### src/rtl/alu_rr_sequencer.sv
// Round-robin front end for a shared combinational ALU: accepts one op at a time from two
// requesters, holds operands on the ALU for SETTLE_CYC cycles, then returns result and flags.
module alu_rr_sequencer #(
    parameter int WIDTH      = 32,
    parameter int SETTLE_CYC = 2
) (
    input  logic             clk,
    input  logic             reset,
    input  logic             req0_valid,
    output logic             req0_ready,
    input  logic [WIDTH-1:0] req0_a,
    input  logic [WIDTH-1:0] req0_b,
    input  logic [3:0]       req0_op,
    input  logic             req1_valid,
    output logic             req1_ready,
    input  logic [WIDTH-1:0] req1_a,
    input  logic [WIDTH-1:0] req1_b,
    input  logic [3:0]       req1_op,
    output logic             resp_valid,
    input  logic             resp_ready,
    output logic             resp_id,
    output logic [WIDTH-1:0] resp_result,
    output logic             resp_zero,
    output logic             resp_ovf,
    output logic             resp_carry,
    output logic             resp_err,
    output logic             busy,
    output logic [WIDTH-1:0] alu_busA,
    output logic [WIDTH-1:0] alu_busB,
    output logic [3:0]       alu_ctrl,
    input  logic [WIDTH-1:0] alu_out,
    input  logic             alu_zero,
    input  logic             alu_ovf,
    input  logic             alu_carry
);

    localparam int CW = (SETTLE_CYC > 1) ? $clog2(SETTLE_CYC) : 1;

    typedef enum logic [1:0] {
        IDLE = 2'd0,
        EXEC = 2'd1,
        RESP = 2'd2
    } state_t;

    state_t           state_r;
    state_t           state_nxt_s;
    logic [CW-1:0]    cnt_r;
    logic             last_r;
    logic             grant0_s;
    logic             grant1_s;
    logic             accept_s;
    logic             sel_id_s;
    logic [WIDTH-1:0] sel_a_s;
    logic [WIDTH-1:0] sel_b_s;
    logic [3:0]       sel_op_s;
    logic             sel_ok_s;

    function automatic logic op_supported(input logic [3:0] op);
        case (op)
            4'd0, 4'd1, 4'd2, 4'd3, 4'd5, 4'd6: op_supported = 1'b1;
            default:                            op_supported = 1'b0;
        endcase
    endfunction

    // State register
    always_ff @(posedge clk) begin
        if (reset) begin
            state_r <= IDLE;
        end else begin
            state_r <= state_nxt_s;
        end
    end

    // Next-state logic
    always_comb begin
        state_nxt_s = state_r;
        case (state_r)
            IDLE: begin
                if (accept_s) begin
                    state_nxt_s = sel_ok_s ? EXEC : RESP;
                end else begin
                    state_nxt_s = IDLE;
                end
            end
            EXEC: begin
                if (cnt_r == {CW{1'b0}}) begin
                    state_nxt_s = RESP;
                end else begin
                    state_nxt_s = EXEC;
                end
            end
            RESP: begin
                if (resp_ready) begin
                    state_nxt_s = IDLE;
                end else begin
                    state_nxt_s = RESP;
                end
            end
            default: state_nxt_s = IDLE;
        endcase
    end

    // Grant and ready outputs; the requester that did not win last time wins a tie
    always_comb begin
        grant0_s = req0_valid & (~req1_valid | last_r);
        grant1_s = req1_valid & (~req0_valid | ~last_r);
        if ((state_r == IDLE) && !reset) begin
            req0_ready = grant0_s;
            req1_ready = grant1_s;
        end else begin
            req0_ready = 1'b0;
            req1_ready = 1'b0;
        end
        accept_s = req0_ready | req1_ready;
        sel_id_s = req1_ready;
        sel_a_s  = req1_ready ? req1_a  : req0_a;
        sel_b_s  = req1_ready ? req1_b  : req0_b;
        sel_op_s = req1_ready ? req1_op : req0_op;
        sel_ok_s = op_supported(sel_op_s);
    end

    // Datapath: operand hold on the ALU, settle counter, response capture
    always_ff @(posedge clk) begin
        if (reset) begin
            cnt_r       <= {CW{1'b0}};
            last_r      <= 1'b1;
            busy        <= 1'b0;
            alu_busA    <= {WIDTH{1'b0}};
            alu_busB    <= {WIDTH{1'b0}};
            alu_ctrl    <= 4'd0;
            resp_valid  <= 1'b0;
            resp_id     <= 1'b0;
            resp_result <= {WIDTH{1'b0}};
            resp_zero   <= 1'b0;
            resp_ovf    <= 1'b0;
            resp_carry  <= 1'b0;
            resp_err    <= 1'b0;
        end else begin
            busy <= (state_nxt_s != IDLE);
            case (state_r)
                IDLE: begin
                    if (accept_s) begin
                        last_r  <= sel_id_s;
                        resp_id <= sel_id_s;
                        if (sel_ok_s) begin
                            alu_busA <= sel_a_s;
                            alu_busB <= sel_b_s;
                            alu_ctrl <= sel_op_s;
                            cnt_r    <= CW'(SETTLE_CYC - 1);
                        end else begin
                            // Error ops skip the ALU entirely and answer with zeros
                            resp_valid  <= 1'b1;
                            resp_err    <= 1'b1;
                            resp_result <= {WIDTH{1'b0}};
                            resp_zero   <= 1'b0;
                            resp_ovf    <= 1'b0;
                            resp_carry  <= 1'b0;
                        end
                    end else begin
                        resp_valid <= 1'b0;
                    end
                end
                EXEC: begin
                    if (cnt_r == {CW{1'b0}}) begin
                        resp_valid  <= 1'b1;
                        resp_err    <= 1'b0;
                        resp_result <= alu_out;
                        resp_zero   <= alu_zero;
                        resp_ovf    <= alu_ovf;
                        resp_carry  <= alu_carry;
                        alu_busA    <= {WIDTH{1'b0}};
                        alu_busB    <= {WIDTH{1'b0}};
                        alu_ctrl    <= 4'd0;
                    end else begin
                        cnt_r <= cnt_r - CW'(1);
                    end
                end
                RESP: begin
                    if (resp_ready) begin
                        resp_valid <= 1'b0;
                    end else begin
                        resp_valid <= 1'b1;
                    end
                end
                default: begin
                    resp_valid <= 1'b0;
                end
            endcase
        end
    end

endmodule

### config.mk
export PLATFORM = asap7
export DESIGN_NAME = alu_rr_sequencer
export DESIGN_NICKNAME = d
export VERILOG_FILES = /design/src/rtl/alu_rr_sequencer.sv
export SDC_FILE = /design/constraint.sdc
export NUM_CORES = 1
export LEC_CHECK = 0
export ABC_AREA = 1
export BUFFER_PORTS_ARGS = -buffer_cell BUFx2_ASAP7_75t_R
export CAP_MARGIN = 10
export CORE_MARGIN = 2
export CORE_UTILIZATION = 35
export CORNER = TC
export CTS_BUF_LIST = BUFx4_ASAP7_75t_R
export DETAILED_ROUTE_END_ITERATION = 6
export SYNTH_ARGS = -nofsm -noshare
export SYNTH_HDL_FRONTEND = slang
export SYNTH_SLANG_ARGS = --single-unit
### constraint.sdc
# times in ps, capacitances in fF
create_clock -name clk -period 920 [get_ports clk]
set_input_delay 138 -clock clk [delete_from_list [all_inputs] [get_ports clk]]
set_output_delay 138 -clock clk [all_outputs]
set_load 2 [all_outputs]
Yosys cells after proc, flatten, opt, wreduce, memory -nomap -nowiden
Index checks and enable logic that the tools add are counted.
Cells by class
  add/subtract/negate cells: 1
  equal/unequal tests: 12
  multiplexer cells: 46
  bitwise logic cells: 8
  reductions and logical operators: 12
Operators by type and width (count)
  $mux W32: 10
  $pmux W32 S2: 3
  $mux W1: 17
  $mux W4: 4
  $pmux W1 S2: 5
  $eq A4 B2 Y1 const B: 2
  $eq A4 B3 Y1 const B: 2
  $mux W2: 4
  $ne A2 B2 Y1 const B: 4
  $pmux W4 S2: 1
  $reduce_and A4 Y1: 2
  $pmux W2 S3: 1
  $reduce_or A6 Y1: 1
  $eq A4 B1 Y1 const B: 1
  $logic_not A4 Y1: 1
  $reduce_and A2 Y1: 2
  $reduce_bool A2 Y1: 2
  $ne A3 B3 Y1 const B: 1
  $not A1 Y1: 3
  $or A1 B1 Y1: 3
  $pmux W1 S3: 1
  $reduce_and A3 Y1: 1
  $and A1 B1 Y1: 2
  $eq A2 B1 Y1 const B: 1
  5 further kinds: 5
Storage, ports and cells
  flip-flop bits (word level): 111
  output and inout bits: 109
  logic and storage cells: 93

Logic depth before layout (Yosys ltp)
Gate-level depths: netlist of run 1.
  depth in word-level cells: 12
  gate-level depth with buffers: 13
  depth with buffers taken out: 10

Least setup slack after synthesis of run 1
Ideal clock, no wire load.
  kind: input port to output port
  from: input reset
  to: output req1_ready
  arrival: 278.5 ps
  required time: 782.0 ps
  slack: 503.5 ps
  stages on the path: 5
  buffers on the path: 2
  cells stage by stage: BUFx2 > NOR2x2 > NAND2x1 > BUFx2 > INVx1
On the way
  word-level cells in the longest chain between the ends: 3
Ends and longest elaborated chain
  start, declared: line 8  | input logic reset,
  $logic_not A1 Y1: line 107  | if ((state_r == IDLE) && !reset) begin
  $logic_and A1 B1 Y1: line 107
  $mux W1: line 107
  end, declared: line 15  | output logic req1_ready,
Every way passes these cells.

Worst setup path after layout of run 1
  from: input reset
  to: register alu_ctrl[3]
On the way
  word-level cells in the longest chain between the ends: 9
  elaborated cells between the ends (all ways): 20
Ends and longest elaborated chain
  $logic_not A1 Y1: line 107
  $logic_and A1 B1 Y1: line 107
  $mux W1: line 107
  $mux W4: line 118  | sel_op_s = req1_ready ? req1_op : req0_op;
  $eq A4 B1 Y1 (tied with other cells): line 59  | case (op)
  $reduce_or A6 Y1: line 59
  $mux W1: line 59
  $ne A2 B2 Y1 (no line)
  $reduce_and A4 Y1 (no line)
  end signal, assigned: line 148  | alu_ctrl <= sel_op_s;
  end, declared: line 30  | output logic [3:0] alu_ctrl,
Several ways; a longest one is shown, not always the timed one. The select of a mux whose other input is x is not followed.
A chain may end at the register's enable or synchronous reset.

==> results of run 1 <==
cell type report:
type | count | area, sq um | area share (%)
repair buffers | 292 | 21.5 | 19.3
flip-flops and latches | 111 | 32.4 | 28.9
clock inverters | 7 | 0.598 | 0.535
clock buffers | 9 | 0.919 | 0.821
inverters | 128 | 5.63 | 5.03
well taps | 116 | 3.38 | 3.02
multi-input cells | 492 | 47.4 | 42.4
cells by family after synthesis:
family          Yosys count  synth area share (%)
flops                   111                  35.9
buf+inv                 184                  11.6
simple gates            296                  29.4
compound gates          196                  23.1
synth_stat cells, types with 4 or more instances:
master and instances:
NAND3x1 6, INVx1 127, AOI21x1 110, BUFx2 45, AO21x1 68, OAI21x1 14, NOR2x1 4, BUFx6f 10
AND3x1 67, DFFHQNx1 111, NAND2x1 214
routing by layer:
| metal | GRT usage [%] | vias up | wire, um |
|---|---|---|---|
| M7 | 0 | - | 0 |
| M6 | 0 | 0 | 0 |
| M5 | 4.39 | 4 | 248 |
| M4 | 4.76 | 180 | 326 |
| M3 | 12.0 | 465 | 989 |
| M2 | 14.8 | 3621 | 923 |
| M1 | - | 2947 | - |
worst reg2reg max path: cells and delay by family (launching register included):
kind,cells,stage delay (ps)
AND/OR/NAND/NOR,6,268
buffers and inverters,2,137
flip-flops,1,84
AO/OA/AOI/OAI,2,90
state kept, by name, summed over array words and instances (netlist names):
name and flops:
last_r 1, resp_zero 1, resp_carry 1, alu_ctrl 4, resp_id 1, resp_valid 1
state_r 2, resp_ovf 1, resp_err 1, cnt_r 1, resp_result 32, alu_busB 32
busy 1, alu_busA 32
power breakdown:
part | leakage [nW] | internal (mW) | switching, mW | total (mW)
Sequential | 24.4 | 0.151 | 0.00199 | 0.153
Clock | 1.76 | 0.0215 | 0.0507 | 0.0722
Combinational | 75.1 | 0.0319 | 0.0480 | 0.0800
Total | 101 | 0.204 | 0.101 | 0.305
placed cells by master, fill, tap and decap left out, types with 2 or more instances in the layout:
cell,Yosys,routed
NAND2x2,2,2
NAND3x1,6,6
AND2x2,2,2
INVx6,0,2
BUFx2,45,283
INVx2,1,3
INVx1,127,127
BUFx3,0,6
BUFx6f,10,2
AOI21x1,110,110
AND3x1,67,67
DFFHQNx1,111,111
BUFx4,0,10
OA21x2,2,2
AO21x1,68,68
OAI21x1,14,14
NAND2x1,214,214
NOR2x1,4,4
worst paths after layout:
| kind | startpoint | endpoint | slack (ps) |
|---|---|---|---|
| worst min-delay path | resp_err | resp_err | 53 |
| worst max register to register | state_r[0] | alu_ctrl[3] | 328 |
| worst max-delay path | reset | alu_ctrl[3] | 252 |
| worst min register to register | resp_err | resp_err | 53 |
==> flow_metrics.py, run 1 <==
metrics = {
    "sta": {
        "period_share_pct": 72.6,
        "worst_pin_slew_ps": 239,
        "setup_viol": 0,
        "fin_hold_ws_ps": 52.7,
        "drv_slew": 0,
        "rsz0062_at_grt": "no",
        "hold_viol": 0,
        "fin_crit_ps": 668,
        "setup_tns_ps": 0,
        "max_freq_mhz": 1500,
        "fin_ws_ps": 252,
        "slew_headroom_pct": 25.3,
        "clock_skew_ps": 4.67,
    },
    "die": {
        "rows": 58,
        "die_w_um": 20.1,
        "die_h_um": 20.1,
        "floorplan.die_area_sq_um": 402,
        "io_pins": 285,
        "core_sq_um": 250,
        "start_util_pct": 36.0,
    },
    "finish": {
        "final_cell_area_sq_um": 112,
        "area_delta_synth_final_pct": 24.0,
        "diodes": 0,
        "nets": 1210,
        "drive_above_1_share_pct": 30.4,
        "fin_cells": 1155,
        "fin_util_pct": 44.7,
        "fill_cells": 1406,
    },
    "cts": {
        "cts_sinks": 111,
        "postCtsHoldBufs": 0,
        "cts_setup_buffers": 0,
        "cts_buffer_depth": 2,
        "cts_resized": 0,
        "clk_pin_slew_ps": 33,
        "clk_latency_ps": 68,
        "htree_num_levels": 3,
        "cts_tree": "built",
        "cts_buffers": 9,
        "cts_root_buf": "BUFx4",
    },
    "setup_path": {
        "worstPathMaxFanout": 72,
        "r2r_cells": 10,
        "cp.depth": 10,
        "slowest_stage": "BUFx3",
        "crit_chain": "BUFx4 -> NOR2x2 -> BUFx3 -> NAND3x1 -> NAND2x2 -> NAND2x1 -> AOI21x1 -> OAI21x1 -> BUFx6f -> AND3x1",
        "critical_path.max_stage_delay_ps": 84,
        "worstPathRequired_ps": 974,
        "cp.buffers_inverters": 3,
        "start_kind": "input port",
        "crit_family": "buffers and inverters",
        "cp.arrival_ps": 722,
        "crit_type": "in -> reg",
        "crit_path_end_kind": "register",
    },
    "flow_run": {
        "max_cap_violations": 0,
    },
    "placement": {
        "place_area_sq_um": 110,
        "dp_cells": 1139,
        "place.gp.congestion": 0.536,
        "pre_cts_ws_ps": 217,
        "hpwl_um": 1920,
        "io_buffers": 284,
    },
    "grt": {
        "grt_max_degree": 73,
        "grt_usage_pct": 7.21,
        "grt_pass1_wl_um": 3690,
        "grt-ovfl-total": 0,
        "grt_pass1_vias": 6610,
    },
    "route": {
        "num_vias": 7217,
        "drtIter0Drc": 114,
        "ant_nets": 0,
        "vias_per_cell": 6.25,
        "drt_wl_total_um": 2490,
        "routedWlPerCell_um": 2.15,
        "firstDrtPassIters": 4,
        "drc": 0,
    },
    "power_and_ir_drop": {
        "power.leakage_nw": 101,
        "pwr_density_cell_nw_per_um2": 2730,
        "vdd_drop_max_uv": 1110,
        "power.total_mw": 0.305,
    },
    "synthesis": {
        "synthTopCellsByArea": "DFFHQNx1 (36%), NAND2x1 (21%), AOI21x1 (14%)",
        "ys_types": 19,
        "ys.flop_type": "DFFHQNx1",
        "synth_warnings": 1,
        "synth_top_area_cell": "DFFHQNx1",
        "ys_seq_area_share_pct": 35.9,
        "ys_ff_latch": 111,
        "synthesis.area_sq_um": 90.2,
        "syn_nets": 963,
        "avgSynthCellArea_sq_um": 0.115,
        "synth_top_cell_area_share_pct": 35.9,
        "async_flop_share_pct": 0,
        "netlist_instances": 787,
    },
    "min_path": {
        "hold-path-cell-count": 1,
        "hold_path_class": "reg -> reg",
    },
    "outcome": {
        "outcome": "finished clean",
    },
}
(Power assumes the default switching activity.)
==> run 2, diff against run 1 <==
- clock period: 920 -> 660 ps (I/O delays scaled with it)
==> flow_metrics.py, run 2 (synthesis results as in run 1) <==
metrics = {
    "outcome": {
        "outcome": "finished clean",
    },
    "sta": {
        "slew_headroom_pct": 5.70,
        "period_share_pct": 81.5,
        "hold_viol": 0,
        "drv_slew": 0,
        "fin_hold_ws_ps": 48.2,
        "rsz0062_at_grt": "no",
        "fin_crit_ps": 538,
        "max_freq_mhz": 1860,
        "worst_pin_slew_ps": 302,
        "setup_tns_ps": 0,
        "setup_viol": 0,
        "clock_skew_ps": 4.04,
    },
    "route": {
        "drc": 0,
        "vias_per_cell": 6.13,
        "wl_m3_um": 988,
        "routedWlPerCell_um": 2.16,
        "wl_m2_um": 939,
        "firstDrtPassIters": 3,
        "m4WireLength_um": 343,
        "drtIter0Drc": 107,
        "num_vias": 7115,
        "drt_wl_total_um": 2500,
        "ant_nets": 0,
    },
    "finish": {
        "final_cell_mix": "BUFx2 (283), NAND2x1 (214), INVx1 (127)",
        "fill_cells": 1429,
        "area_delta_synth_final_pct": 24.8,
        "nets": 1215,
        "drive_above_1_share_pct": 30.7,
        "mostFrequentLayoutCell": "BUFx2",
        "regArea_sq_um": 32.4,
        "reg.largest.list": "alu_busA (32), alu_busB (32), resp_result (32)",
        "final_cell_area_sq_um": 113,
        "diodes": 0,
        "multi_input_area_sq_um": 47.4,
    },
    "setup_path": {
        "worstPathMaxFanout": 66,
        "crit_path_end_kind": "output port",
        "slowest_stage": "DFFHQNx1",
        "start_kind": "register",
        "ff2ff_setup_slack_ps": 165,
        "crit_type": "reg -> out",
        "worstPathRequired_ps": 561,
        "r2r_start": "last_r",
        "cp.arrival_ps": 439,
        "reg2reg_to": "alu_ctrl[2]",
        "critical_path.max_stage_delay_ps": 66,
        "crit_chain": "INVx1 -> AOI21x1 -> BUFx3 -> NAND2x1 -> BUFx3 -> INVx1 -> BUFx2",
        "r2r_cells": 11,
    },
    "die": {
        "die_h_um": 20.1,
        "io_pins": 285,
        "die_w_um": 20.1,
        "floorplan.die_area_sq_um": 402,
        "rows": 58,
        "core_sq_um": 250,
        "start_util_pct": 36.0,
    },
    "grt": {
        "grt_usage_pct": 7.31,
        "grt_pass1_wl_um": 3760,
        "grt_max_degree": 67,
        "grt_pass1_vias": 6696,
        "grt-ovfl-total": 0,
    },
    "cts": {
        "cts_tree": "built",
        "cts_buffer_depth": 2,
        "clk_pin_slew_ps": 34,
        "cts_resized": 0,
        "cts_buffers": 9,
        "cts_sinks": 111,
        "postCtsHoldBufs": 0,
        "htree_num_levels": 3,
        "clk_latency_ps": 68,
        "cts_root_buf": "BUFx4",
        "cts_setup_buffers": 0,
    },
    "min_path": {
        "holdPathEnd": "resp_result[1]",
        "worstHoldStart": "alu_out[1]",
        "hold-path-cell-count": 3,
        "hold_path_class": "in -> reg",
    },
    "flow_run": {
        "max_cap_violations": 0,
    },
    "placement": {
        "hpwl_um": 1980,
        "place_area_sq_um": 111,
        "io_buffers": 284,
        "place.gp.congestion": 0.552,
    },
    "power_and_ir_drop": {
        "power.leakage_nw": 102,
        "pwr_density_cell_nw_per_um2": 3830,
        "vdd_drop_max_uv": 1140,
    },
}
## run 2: cell count changes in the layout (fill, tap and decap cells not counted), sizes merged
cell,before,now
CKINVDC,0,1
INV,135,133
BUF,301,307
## run 2: through the flow
step	util [%]	power [mW]	instances	setup slack, ps
after floorplan	-	0.305	787	287
after global placement	44.3	0.336	1144	125
after detailed placement	44.3	0.336	1144	118
after CTS	45.0	0.434	1160	125
after global routing	45.0	0.446	1160	103
final	45.0	0.431	1160	122
## run 2: layout make-up
class | instances | area share (%)
Timing Repair Buffer | 297 | 19.6
Multi-Input combinational cell | 492 | 42.1
Sequential cell | 111 | 28.7
Inverter | 128 | 5.00
Clock buffer | 10 | 0.906
Tap cell | 116 | 3.00
Clock inverter | 6 | 0.673
## run 2: critical path, delay by kind of cell, from the launching register on
| family | cells | cell delay (ps) |
|---|---|---|
| buffers and inverters | 5 | 193 |
| DFF | 1 | 66 |
| AOI/OAI and AO/OA | 1 | 65 |
| and+or+nand+nor | 1 | 18 |
## run 2: worst max-delay path by stage
| stage | slack [ps] | cells past startpoint | start | endpoint |
|---|---|---|---|---|
| 3_3_place_gp | 125 | 9 | reset | alu_ctrl[3] |
| 4_1_cts | 125 | 7 | last_r | req1_ready |
| 5_1_grt | 103 | 7 | last_r | req1_ready |
| 6_report | 122 | 7 | last_r | req1_ready |
| 2_1_floorplan | 287 | 11 | reset | alu_busB[10] |
| 3_5_place_dp | 118 | 10 | reset | alu_busA[10] |
## run 2: per-layer routing
layer,vias up,GRT usage (%),share of wire (%)
M6,0,0,0
M2,3530,15.1,38
M7,-,0,0
M1,2957,-,-
M5,2,4.08,9.2
M4,175,5.26,14
M3,451,12.0,39
## run 2: report_power, final
part           switching [mW]  total [mW]  internal, mW  leakage [nW]
sequential            0.00281       0.213         0.210          24.4
clock                  0.0721       0.105        0.0327          1.85
combinational          0.0672       0.113        0.0456          76.0
==> run 3, diff against run 2 <==
- clock period: 660 -> 450 ps (I/O delays scaled with it)
==> flow_metrics.py, run 3 (synthesis results as in run 1) <==
metrics = {
    "cts": {
        "cts_setup_buffers": 0,
        "clk_latency_ps": 68,
        "clk_pin_slew_ps": 35,
        "htree_num_levels": 3,
        "postCtsHoldBufs": 0,
        "cts_sinks": 111,
        "cts_tree": "built",
        "cts_buffer_depth": 2,
        "cts_root_buf": "BUFx4",
        "cts_buffers": 9,
    },
    "placement": {
        "hpwl_um": 1940,
        "place.gp.congestion": 0.545,
        "io_buffers": 284,
        "dp_cells": 1146,
        "place_area_sq_um": 111,
    },
    "sta": {
        "setup_viol": 0,
        "fin_crit_ps": 427,
        "clock_skew_ps": 4.34,
        "drv_slew": 28,
        "period_share_pct": 94.9,
        "rsz0062_at_grt": "no",
        "fin_hold_ws_ps": 17.2,
        "slew_headroom_pct": -10.3,
        "setup_tns_ps": 0,
        "max_freq_mhz": 2340,
        "worst_pin_slew_ps": 353,
        "hold_viol": 0,
    },
    "die": {
        "io_pins": 285,
        "rows": 58,
        "core_sq_um": 250,
        "die_h_um": 20.1,
        "floorplan.die_area_sq_um": 402,
        "start_util_pct": 36.0,
        "die_w_um": 20.1,
    },
    "setup_path": {
        "crit_type": "reg -> out",
        "slowest_stage": "DFFHQNx2",
        "worstPathMaxFanout": 65,
        "worstPathRequired_ps": 383,
        "crit_family": "simple AND/OR/NAND/NOR gates",
        "cp.arrival_ps": 360,
        "cp.buffers_inverters": 3,
        "crit_chain": "NAND2x2 -> NOR2x2 -> NAND2x1 -> BUFx6f -> INVx1 -> BUFx2",
        "critical_path.max_stage_delay_ps": 84,
        "crit_path_end_kind": "output port",
        "start_kind": "register",
    },
    "finish": {
        "area_delta_synth_final_pct": 25.6,
        "final_cell_mix": "BUFx2 (283), NAND2x1 (214), INVx1 (127)",
        "mostFrequentLayoutCell": "BUFx2",
        "diodes": 0,
        "drive_above_1_share_pct": 31.0,
        "nets": 1217,
        "reg.largest.list": "alu_busA (32), alu_busB (32), resp_result (32)",
        "final_cell_area_sq_um": 113,
        "fin_cells": 1162,
    },
    "route": {
        "drtIter0Drc": 132,
        "routedWlPerCell_um": 2.16,
        "drt_wl_total_um": 2510,
        "ant_nets": 0,
        "vias_per_cell": 6.17,
        "num_vias": 7166,
        "firstDrtPassIters": 4,
        "drc": 0,
    },
    "min_path": {
        "hold_path_class": "in -> reg",
    },
    "grt": {
        "grt_max_degree": 72,
        "grt_pass1_wl_um": 3730,
        "grt_usage_pct": 7.27,
        "grt_pass1_vias": 6621,
        "grt-ovfl-total": 0,
    },
    "power_and_ir_drop": {
        "pwr_density_cell_nw_per_um2": 5590,
        "power.leakage_nw": 104,
        "power.total_mw": 0.633,
        "vdd_drop_max_uv": 1460,
    },
    "outcome": {
        "outcome": "complete, but fails checks",
        "violations": "max-slew violations",
    },
    "flow_run": {
        "max_cap_violations": 0,
    },
}
run 3: cell types whose count changed in the layout (fill, tap and decap cells not counted):
cell | previous run | this run
BUFx6f | 3 | 8
CKINVDCx6p67 | 0 | 2
BUFx3 | 10 | 7
INVx4 | 0 | 2
CKINVDCx5p33 | 1 | 0
DFFHQNx1 | 111 | 110
DFFHQNx2 | 0 | 1
INVx6 | 0 | 1
INVx5 | 3 | 0
BUFx4 | 11 | 10
run 3: per-stage QoR:
stage	utilization, %	setup WS (ps)
final	45.3	23.0
after global routing	45.3	5.71
after CTS	45.3	2.19
after detailed placement	44.4	50.8
after global placement	44.4	55.3
after floorplan	-	109
run 3: repair_timing:
action	in CTS	in global routing
endpoints found under the setup margin	1	1
pin swaps	0	0
resized for setup	3	2
run 3: area by class of cell:
| cell class | count | area (sq um) |
|---|---|---|
| clock buffers | 9 | 0.919 |
| clock inverters | 7 | 1.12 |
| fillers | 1444 | 137 |
| inverters | 128 | 5.63 |
| well taps | 116 | 3.38 |
| flip-flops and latches | 111 | 32.4 |
| repair buffers | 299 | 22.5 |
| multi-input cells | 492 | 47.4 |
run 3: worst register-to-register path: stages (launching register included):
cell and delay (ps):
DFFHQNx2 84, NAND2x2 25, NOR2x2 38, NAND3x1 39, NAND2x2 19, NAND2x1 22, AOI21x1 24, OAI21x1 23
BUFx3 59, NAND2x1 32, AOI21x1 15
run 3: path summary, 6_finish.rpt:
| kind | to | from | slack [ps] | cells after the start |
|---|---|---|---|---|
| setup reg to reg | alu_busA[27] | state_r[0] | 52 | 10 |
| hold / removal | resp_result[8] | alu_out[8] | 17 | 3 |
| setup / recovery | req1_ready | state_r[0] | 23 | 6 |
| hold reg to reg | resp_err | resp_err | 52 | 1 |
run 3: per-layer routing:
metal,vias to the layer above,GRT usage (%),routed length (um)
M1,2961,-,-
M2,3592,14.8,912
M3,441,11.9,987
M4,170,5.30,356
M5,2,4.40,249
M6,0,0,0
M7,-,0,0
run 3: power by group:
part / internal (mW) / leakage (nW) / total [mW] / switching (mW)
combinational: 0.0674 / 77.1 / 0.166 / 0.0987
clock: 0.0460 / 1.91 / 0.154 / 0.108
sequential: 0.309 / 24.5 / 0.313 / 0.00412
total: 0.422 / 104 / 0.633 / 0.211
